File: src/rtl/csr_pkg.sv
// Shared encodings between the core-side trap sequencer and the machine CSR unit:
// CSR op codes, mcause values used as exception addresses, request kinds and sequencer states.
package csr_pkg;

  localparam logic [2:0] OP_EXCEPTION = 3'b000;
  localparam logic [2:0] OP_MRET      = 3'b001;
  localparam logic [2:0] OP_CSRRW     = 3'b101;
  localparam logic [2:0] OP_CSRRS     = 3'b110;
  localparam logic [2:0] OP_CSRRC     = 3'b111;

  localparam logic [4:0] MCAUSE_EXT_INT = 5'b11011;
  localparam logic [4:0] MCAUSE_SW_INT  = 5'b10011;
  localparam logic [4:0] MCAUSE_ILLEGAL = 5'b00010;

  typedef enum logic [1:0] {
    REQ_CSR  = 2'b00,
    REQ_MRET = 2'b01,
    REQ_EXC  = 2'b10,
    REQ_INT  = 2'b11
  } req_kind_t;

  typedef enum logic [1:0] {
    S_IDLE,
    S_ISSUE,
    S_GAP,
    S_DONE
  } state_t;

endpackage

File: src/rtl/trap_sequencer.sv
// Sequences one system request at a time through the CSR unit handshake; done arrives four cycles
// after acceptance for a plain op (eight on the fault-reissue path). New requests wait while ready=0.
module trap_sequencer
  import csr_pkg::*;
#(
  parameter int TIMEOUT = 8
) (
  input  logic        clk,
  input  logic        reset,
  input  logic        req,
  input  logic [1:0]  req_kind,
  input  logic [2:0]  funct3,
  input  logic [11:0] csr_addr,
  input  logic [3:0]  exc_code,
  input  logic [31:0] operand,
  input  logic [31:0] pc,
  output logic        ready,
  output logic        done,
  output logic [31:0] result,
  output logic        redirect,
  output logic [31:0] redirect_pc,
  output logic        trap_taken,
  output logic        error,
  output logic        csr_available,
  output logic [2:0]  csr_op,
  output logic [11:0] csr_addr_exception,
  output logic [31:0] csr_write_value,
  input  logic [31:0] csr_read_value,
  input  logic        csr_busy,
  input  logic        csr_fault,
  input  logic        csr_ext_int_pending,
  input  logic        csr_sw_int_pending
);

  localparam int WW = $clog2(TIMEOUT + 1);

  state_t         state;
  logic [WW-1:0]  wdog;
  logic           seen_busy;
  logic [31:0]    pc_q;

  logic           dec_issue;
  logic [2:0]     dec_op;
  logic [11:0]    dec_addr;
  logic [31:0]    dec_value;

  // Default decode is the illegal-instruction trap; legal kinds override it.
  always_comb begin
    dec_issue = 1'b1;
    dec_op    = OP_EXCEPTION;
    dec_addr  = {7'b0, MCAUSE_ILLEGAL};
    dec_value = pc;
    case (req_kind)
      REQ_CSR: begin
        if (funct3[1:0] != 2'b00) begin
          dec_op    = {1'b1, funct3[1:0]};
          dec_addr  = csr_addr;
          dec_value = operand;
        end
      end
      REQ_MRET: begin
        dec_op    = OP_MRET;
        dec_addr  = 12'h000;
        dec_value = 32'h0;
      end
      REQ_EXC: dec_addr = {8'b0, exc_code};
      REQ_INT: begin
        if (csr_ext_int_pending)     dec_addr = {7'b0, MCAUSE_EXT_INT};
        else if (csr_sw_int_pending) dec_addr = {7'b0, MCAUSE_SW_INT};
        else                         dec_issue = 1'b0;
      end
      default: dec_issue = 1'b0;
    endcase
  end

  always_ff @(posedge clk) begin
    if (reset) begin
      state              <= S_IDLE;
      ready              <= 1'b1;
      done               <= 1'b0;
      result             <= '0;
      redirect           <= 1'b0;
      redirect_pc        <= '0;
      trap_taken         <= 1'b0;
      error              <= 1'b0;
      csr_available      <= 1'b0;
      csr_op             <= '0;
      csr_addr_exception <= '0;
      csr_write_value    <= '0;
      pc_q               <= '0;
      seen_busy          <= 1'b0;
      wdog               <= '0;
    end else begin
      done <= 1'b0;
      case (state)
        S_IDLE: begin
          if (req) begin
            ready              <= 1'b0;
            pc_q               <= pc;
            seen_busy          <= 1'b0;
            wdog               <= '0;
            csr_op             <= dec_op;
            csr_addr_exception <= dec_addr;
            csr_write_value    <= dec_value;
            if (dec_issue) begin
              state         <= S_ISSUE;
              csr_available <= 1'b1;
            end else begin
              state       <= S_DONE;
              done        <= 1'b1;
              result      <= '0;
              redirect    <= 1'b0;
              redirect_pc <= '0;
              trap_taken  <= 1'b0;
              error       <= 1'b0;
            end
          end
        end
        S_ISSUE: begin
          wdog <= wdog + 1'b1;
          if (csr_busy) seen_busy <= 1'b1;
          if (seen_busy && !csr_busy) begin
            csr_available <= 1'b0;
            if (csr_fault && csr_op[2]) begin
              // Faulting CSR access becomes an illegal-instruction trap after one idle cycle.
              state              <= S_GAP;
              csr_op             <= OP_EXCEPTION;
              csr_addr_exception <= {7'b0, MCAUSE_ILLEGAL};
              csr_write_value    <= pc_q;
            end else begin
              state       <= S_DONE;
              done        <= 1'b1;
              error       <= csr_fault;
              trap_taken  <= !csr_fault && (csr_op == OP_EXCEPTION);
              redirect    <= !csr_fault && !csr_op[2];
              redirect_pc <= (!csr_fault && !csr_op[2]) ? csr_read_value : '0;
              result      <= csr_op[2] ? csr_read_value : '0;
            end
          end else if (wdog == WW'(TIMEOUT - 1)) begin
            state         <= S_DONE;
            done          <= 1'b1;
            csr_available <= 1'b0;
            error         <= 1'b1;
            result        <= '0;
            redirect      <= 1'b0;
            redirect_pc   <= '0;
            trap_taken    <= 1'b0;
          end
        end
        S_GAP: begin
          state         <= S_ISSUE;
          csr_available <= 1'b1;
          wdog          <= '0;
          seen_busy     <= 1'b0;
        end
        S_DONE: begin
          state <= S_IDLE;
          ready <= 1'b1;
        end
        default: state <= S_IDLE;
      endcase
    end
  end

endmodule

File: config.mk
export PLATFORM = asap7
export DESIGN_NAME = trap_sequencer
export DESIGN_NICKNAME = d
export VERILOG_FILES = /design/src/rtl/csr_pkg.sv /design/src/rtl/trap_sequencer.sv
export SDC_FILE = /design/constraint.sdc
export NUM_CORES = 1
export LEC_CHECK = 0
export ABC_AREA = 1
export BUFFER_PORTS_ARGS = -buffer_cell BUFx2_ASAP7_75t_R
export CORE_MARGIN = 1
export CORE_UTILIZATION = 40
export CORNER = TC
export CTS_CLUSTER_SIZE = 10
export DETAILED_ROUTE_END_ITERATION = 6
export PLACE_DENSITY = 0.73
export SYNTH_ARGS = -nofsm -noshare
export SYNTH_HDL_FRONTEND = slang
export SYNTH_SLANG_ARGS = --single-unit
File: constraint.sdc
# times in ps, capacitances in fF
create_clock -name clk -period 370 [get_ports clk]
set_clock_uncertainty 20 [all_clocks]
set_input_delay 37 -clock clk [delete_from_list [all_inputs] [get_ports clk]]
set_output_delay 37 -clock clk [all_outputs]
set_load 2 [all_outputs]
==> impl_metrics.toml, run 1 <==
[clock_tree]
clockBufferDepth = 2
h-tree-depth = 4
cts_tree = "done"
cts-root-buf = "BUFx4"
cts_sinks = 156
cts_made_buffers = 17
clk_latency_ps = 86
path_clk_slew_ps = 17

[sta]
rsz0062_at_grt = "no"
tns_ps = 0
setup_viol = 0
fmax_mhz = 2890
finalCritPeriodShare = 0.936
maxSlewHeadroom = 0.344
slew_viol_final = 0
whs_ps = 4.46
period_minus_slack_ps = 346
hold_viol = 0
worstMarginPinSlew_ps = 210

[yosys]
avgSynthCellArea_sq_um = 0.125
yosys_warnings = 1
synth_top_area_share = 0.330
synth_nets = 1231
ys.flop_type = "DFFHQNx1"
ys_seq_elements = 156
netlist_instances = 1107
syn-cell-area_sq_um = 138
synth_area_leaders = "DFFHQNx1 (33%), AOI21x1 (13%), NAND3x1 (12%), OAI21x1 (11%), NAND2x1 (7.7%)"
yosysSeqAreaShare = 0.330
synthArstFlopShare = 0
synth_common_cells = "INVx1 (158), DFFHQNx1 (156), AOI21x1 (150)"
synth_cell_types = 24
yosys.area.top_type = "DFFHQNx1"
yosysMostFrequentCell = "INVx1"

[worst_setup_path]
arrival_ps = 398
critPathCaptureType = "flip-flop"
criticalPathCategory = "flip-flop to flip-flop"
cpMostUsedCell = "AOI21x1"
path_cells = "INVx2 -> NAND2x2 -> AOI21x1 -> NOR2x2 -> BUFx6f -> OAI21x1 -> AOI21x1 -> BUFx2"
cp_max_fo = 52
crit_path_start_kind = "flip-flop"
cpMaxStageDelayCell = "DFFHQNx1"
ff2ff_setup_slack_ps = 24
path_buf_inv = 3
crit_family = "buffers and inverters"
required_ps = 422
slowest_delay_ps = 82

[detailed_routing]
antenna_left = 0
vias = 11600
drt_wl_total_mm = 3.49
vias_per_cell = 6.54
wl_per_cell_um = 1.97
drt_iter0_drc = 191
firstDrtPassIters = 4
drc = 0

[hold_path]
hp-class = "input pin to flip-flop"

[floorplan]
num_rows = 68
chipHeight_um = 20.6
core-area_sq_um = 340
die_w_um = 20.6
initial_utilization = 0.406
dieArea_sq_um = 423
io_pins = 241

[placement]
numPortBuffers = 239
dpl.cell_count = 1425
post_dp_cell_area_sq_um = 156
gp_congestion = 0.549
place_hpwl_mm = 2.20

[power_and_ir_drop]
p_per_area_nw_per_um2 = 8020
vdd_drop_max_mv = 2.63
cellLeakagePower_uw = 0.165

[cells_and_area]
syn2layout_area_growth_pct = 34.2
finish.utilization = 0.544
fin_area_sq_um = 185
nNetsFinal = 1748
antenna_cells = 0
drive_above_1_share = 0.416
stdcell_count = 1773

[status]
status = "finished, final reports clean"

[grt]
grt_max_degree = 89
grtUsageTotal = 0.0996
first_global_vias = 11000
grt_overflow = 0
grt_pass1_wl_mm = 5.52

[run]
cap_violations = 0
layout make-up:
cell class	instances	area [sq um]
timing repair buffer	585	44.3
multi-input combinational	705	78.6
tap	136	3.97
clock inverter	4	0.394
inverter	159	7.00
sequential	156	45.5
clock buffer	28	5.47
fill	1543	155
stage by stage:
stage | total power (uW) | setup slack, ps
6_report | 1490 | 23.8
5_1_grt | 1530 | 13.5
4_1_cts | 1480 | 30.2
3_5_place_dp | 935 | 41.0
3_3_place_gp | 933 | 40.8
2_1_floorplan | 855 | 60.8
power by group:
group | switching, uW | internal, uW
clock | 203 | 307
sequential | 18.1 | 553
combinational | 239 | 165
total | 460 | 1020
worst min-delay path, delay by kind of cell:
family                 cells  cell delay, ps
AND/OR/NAND/NOR            1              19
buffers and inverters      1              30
AO/OA/AOI/OAI              3              33
state kept, by name, indices dropped and copies added, names as in the netlist:
register / flops
csr_addr_exception: 12
csr_available: 1
csr_op: 3
csr_write_value: 32
done: 1
error: 1
pc_q: 32
ready: 1
redirect: 1
redirect_pc: 32
result: 32
seen_busy: 1
state: 2
trap_taken: 1
wdog: 4
logic make-up (layout without fill, tap and decap cells):
group,after synthesis,after routing,synth area share
buf+inv,246,776,0.101
simple gates,347,347,0.275
compound gates,358,358,0.294
flops,156,156,0.330
final timing paths:
path | cells past startpoint | startpoint | end
max | 8 | state[0] | csr_write_value[28]
min | 5 | req_kind[1] | csr_write_value[15]
max reg2reg | 8 | state[0] | csr_write_value[28]
min reg2reg | 1 | pc_q[25] | pc_q[25]
metal layers:
metal	global-route usage	wire length, um	vias up
M4	0.0355	376	128
M2	0.224	1320	6138
M5	0.0266	112	0
M7	0	0	-
M3	0.199	1690	725
M1	-	-	4608
M6	0	0	0
what timing repair did:
item	4_1_cts	5_1_grt
endpoints found under the hold margin	147	14
hold buffers	292	24
resized for setup	0	0
setup buffers	0	0
placed cells by master (no fill, tap or decap), drive strengths merged:
master / count
BUF: 613
AND2: 22
AOI211: 4
DFFHQN: 156
OR3: 4
NOR2: 82
OA21: 25
INV: 163
AND3: 10
NAND3: 101
OAI21: 131
NAND2: 125
AO221: 1
AOI221: 1
AO21: 39
OR2: 3
OA211: 7
AOI21: 150
No activity file was read; power rests on OpenSTA's default activity.
==> inputs of run 2 (changes only) <==
- CORE_MARGIN: 1 -> unset
- CORE_UTILIZATION: 40 -> 56
- PLACE_DENSITY: 0.73 -> 0.93
==> impl_metrics.toml, run 2 (same netlist as run 1, synthesis figures left out) <==
[power_and_ir_drop]
total_power_uw = 1580
cellLeakagePower_uw = 0.164
vdd_drop_max_mv = 3.84
p_per_area_nw_per_um2 = 8560

[worst_setup_path]
required_ps = 421
criticalPathCategory = "flip-flop to flip-flop"
r2r_cells = 7
arrival_ps = 408
cp_max_fo = 12
crit_path_start_kind = "flip-flop"
critPathCaptureType = "flip-flop"

[sta]
whs_ps = -2.76
tns_ps = 0
slew_viol_final = 0
worstMarginPinSlew_ps = 230
setup_viol = 0
fmax_mhz = 2800
hold_viol = 2
period_minus_slack_ps = 357
rsz0062_at_grt = "no"
maxSlewHeadroom = 0.281
finalCritPeriodShare = 0.965

[grt]
grtUsageTotal = 0.150
use_m4 = 0.0465
use_m3 = 0.328
first_global_vias = 11700
grt_overflow = 0
busiest_layer = "M3"
grt_max_degree = 66
grt_pass1_wl_mm = 6.13
m2_usage = 0.311

[hold_path]
hold_depth = 4
hp-class = "input pin to flip-flop"

[detailed_routing]
antenna_left = 0
drt_iter0_drc = 279
vias = 12400
wl_per_cell_um = 2.29
routed-wl-m3_mm = 2.09
drt-m2-wl_mm = 1.18
drt_wl_total_mm = 3.98
m4_length_um = 537
vias_per_cell = 7.16
drc = 0
firstDrtPassIters = 4

[run]
cap_violations = 0

[status]
status = "finished, violations left"
violations = "negative hold slack"

[floorplan]
dieArea_sq_um = 313
core-area_sq_um = 241
io_pins = 241
die_w_um = 17.7
num_rows = 57
initial_utilization = 0.572
chipHeight_um = 17.7

[clock_tree]
path_clk_slew_ps = 17
clk_latency_ps = 86
cts_made_buffers = 17
cts_tree = "done"
cts_sinks = 156
clockBufferDepth = 2
cts_resized = 0
h-tree-depth = 4
cts-root-buf = "BUFx4"

[cells_and_area]
register_area_sq_um = 45.5
drive_above_1_share = 0.411
layout_commonest_cell = "BUFx2"
layout_common_cells = "BUFx2 (540), INVx1 (156), DFFHQNx1 (156), AOI21x1 (150), OAI21x1 (131)"
nNetsFinal = 1733
antenna_cells = 0
fillers = 841
syn2layout_area_growth_pct = 34.2
multi_input_area_sq_um = 78.6

[placement]
numPortBuffers = 239
gp_congestion = 0.548
place_hpwl_mm = 2.22
[run 2: cell types whose count changed in the layout (fill, tap and decap cells not counted), sizes merged]
cell / before / now
INV: 163 / 165
CKINVDC: 0 / 2
BUF: 613 / 594
[run 2: where the power goes]
group / switching, uW / internal, uW / total, uW
sequential: 18.5 / 552 / 571
combinational: 250 / 169 / 419
clock: 226 / 369 / 595
total: 494 / 1090 / 1580
[run 2: path summary, 6_finish.rpt]
check	from	slack, ps	endpoint
setup / recovery	state[1]	13	csr_addr_exception[2]
setup reg to reg	state[1]	13	csr_addr_exception[2]
hold / removal	csr_sw_int_pending	-3	state[1]
hold reg to reg	pc_q[25]	33	pc_q[25]
[run 2: critical path, cell delays in order (launching register included)]
cell      delay (ps)
DFFHQNx1          77
NAND2x2           19
AOI21x1           40
NOR2x2            44
INVx1             77
NAND2x1           23
AOI21x1           16
BUFx2             24
[run 2: cell type report]
type / count / area share
tap: 114 / 0.0180
sequential: 156 / 0.246
clock buffer: 24 / 0.0330
multi-input combinational: 705 / 0.425
clock inverter: 8 / 0.00686
timing repair buffer: 570 / 0.234
inverter: 159 / 0.0378
[run 2: repair_timing]
action | CTS | global route
hold endpoints to repair | 146 | 12
hold buffers | 288 | 14
setup buffers | 0 | 0
[run 2: metal layers]
| layer | vias up | share of wire |
|---|---|---|
| M1 | 4578 | - |
| M2 | 6518 | 0.30 |
| M3 | 1141 | 0.53 |
| M4 | 188 | 0.14 |
| M5 | 2 | 0.042 |
| M6 | 0 | 0.00050 |
| M7 | - | 0 |
[run 2: stage by stage]
step | instance area (sq um) | utilization | setup slack, ps | hold slack [ps] | cells
floorplan | 138 | - | 60.8 | 27.1 | 1107
global placement | 156 | 0.646 | 46.0 | 32.8 | 1402
detailed placement | 156 | 0.646 | 42.6 | 32.9 | 1402
CTS | 184 | 0.764 | 19.5 | -22.0 | 1722
global route | 185 | 0.768 | 1.30 | 0.0163 | 1736
finish | 185 | 0.768 | 12.9 | -2.76 | 1736
==> inputs of run 3 (changes only) <==
- CORE_UTILIZATION: 56 -> 55
- PLACE_DENSITY: 0.93 -> 0.92
==> impl_metrics.toml, run 3 (same netlist as run 1, synthesis figures left out) <==
[clock_tree]
clockBufferDepth = 2
h-tree-depth = 4
cts-root-buf = "BUFx4"
path_clk_slew_ps = 17
cts_sinks = 156
cts_setup_buffers = 0
cts_made_buffers = 17
cts_tree = "done"
cts_resized = 0
clk_latency_ps = 86
cts_hold_buf = 289

[cells_and_area]
multi_input_area_sq_um = 78.6
layout_commonest_cell = "BUFx2"
antenna_cells = 0
syn2layout_area_growth_pct = 34.3
register_area_sq_um = 45.5
nNetsFinal = 1748
layout_common_cells = "BUFx2 (557), INVx1 (156), DFFHQNx1 (156), AOI21x1 (150), OAI21x1 (131)"
drive_above_1_share = 0.416
fillers = 916

[floorplan]
initial_utilization = 0.559
num_rows = 58
core-area_sq_um = 247
dieArea_sq_um = 318
die_w_um = 17.8
chipHeight_um = 17.8
io_pins = 241

[worst_setup_path]
cp_max_fo = 12
path_cells = "INVx2 -> NAND2x2 -> AOI21x1 -> NOR2x2 -> INVx1 -> NAND2x1 -> AOI21x1 -> BUFx2"
cpMaxStageDelayCell = "DFFHQNx1"
required_ps = 421
crit_path_start_kind = "flip-flop"
arrival_ps = 402
slowest_delay_ps = 79
critPathCaptureType = "flip-flop"
cpMostUsedCell = "AOI21x1"
criticalPathCategory = "flip-flop to flip-flop"

[detailed_routing]
routed-wl-m3_mm = 2.13
antenna_left = 0
drt_wl_total_mm = 3.96
firstDrtPassIters = 4
vias_per_cell = 7.04
m4_length_um = 492
drc = 0
drt_iter0_drc = 143
wl_per_cell_um = 2.26
drt-m2-wl_mm = 1.19
vias = 12300

[grt]
use_m3 = 0.321
busiest_layer = "M3"
m2_usage = 0.308
use_m4 = 0.0444
grt_pass1_wl_mm = 6.10
first_global_vias = 11700
grtUsageTotal = 0.147
grt_overflow = 0
grt_max_degree = 58

[power_and_ir_drop]
comb_power_share = 0.276
p_int_uw = 998
switching_share = 0.336
clockPowerShare = 0.344
p_per_area_nw_per_um2 = 8120
vdd_drop_max_mv = 4.71
cellLeakagePower_uw = 0.163
power.switching_uw = 505
sequentialPowerShare = 0.380

[placement]
place_hpwl_mm = 2.20
numPortBuffers = 239
gp_congestion = 0.543

[sta]
slew_viol_final = 0
worstMarginPinSlew_ps = 187
finalCritPeriodShare = 0.949
maxSlewHeadroom = 0.416
whs_ps = 1.18
setup_viol = 0
fmax_mhz = 2850
tns_ps = 0
hold_viol = 0
period_minus_slack_ps = 351
rsz0062_at_grt = "no"

[hold_path]
hp-class = "input pin to flip-flop"

[run]
cap_violations = 0

[status]
status = "finished, final reports clean"
run 3: cell count changes in the layout (fill, tap and decap cells not counted), sizes merged:
| cell | previous run | this run |
|---|---|---|
| CKINVDC | 2 | 4 |
| INV | 165 | 166 |
| BUF | 594 | 606 |
run 3: layout make-up:
type / count / share of cell area
clock buffers: 21 / 0.0246
multi-input cells: 705 / 0.424
inverters: 159 / 0.0378
clock inverters: 11 / 0.0114
flip-flops and latches: 156 / 0.246
well taps: 116 / 0.0183
repair buffers: 585 / 0.238
run 3: stage by stage:
| stage | instance area [sq um] | total power (uW) | instances | setup WS (ps) | util |
|---|---|---|---|---|---|
| 6_report | 185 | 1500 | 1753 | 18.8 | 0.750 |
| 5_1_grt | 185 | 1530 | 1753 | 4.12 | 0.750 |
| 3_3_place_gp | 155 | 927 | 1402 | 42.9 | 0.629 |
| 3_5_place_dp | 155 | 932 | 1402 | 39.6 | 0.629 |
| 2_1_floorplan | 138 | 855 | 1107 | 60.8 | - |
| 4_1_cts | 183 | 1480 | 1723 | 21.8 | 0.741 |
run 3: critical path, delay by kind of cell, from the launching register on:
| family | cells | cell delay, ps |
|---|---|---|
| buffers and inverters | 3 | 115 |
| AOI/OAI and AO/OA | 2 | 56 |
| and+or+nand+nor | 3 | 64 |
| DFF | 1 | 79 |
run 3: power groups by stage:
stage,Clock [uW],Combinational [uW],Sequential [uW]
after global placement,0,340,587
after detailed placement,0,344,588
after floorplan,0,270,585
after global routing,533,430,572
after CTS,514,397,571
final,517,415,572
run 3: routing by layer:
| metal | vias to the layer above | part of all wire |
|---|---|---|
| M1 | 4608 | - |
| M4 | 170 | 0.12 |
| M7 | - | 0 |
| M2 | 6527 | 0.30 |
| M3 | 1033 | 0.54 |
| M6 | 0 | 0 |
| M5 | 2 | 0.038 |
run 3: worst paths after layout:
kind,startpoint,end,slack (ps),cells past startpoint
hold / removal,csr_ext_int_pending,state[1],1,4
setup reg to reg,state[0],csr_op[0],19,8
setup / recovery,state[0],csr_op[0],19,8
hold reg to reg,pc_q[25],pc_q[25],32,1
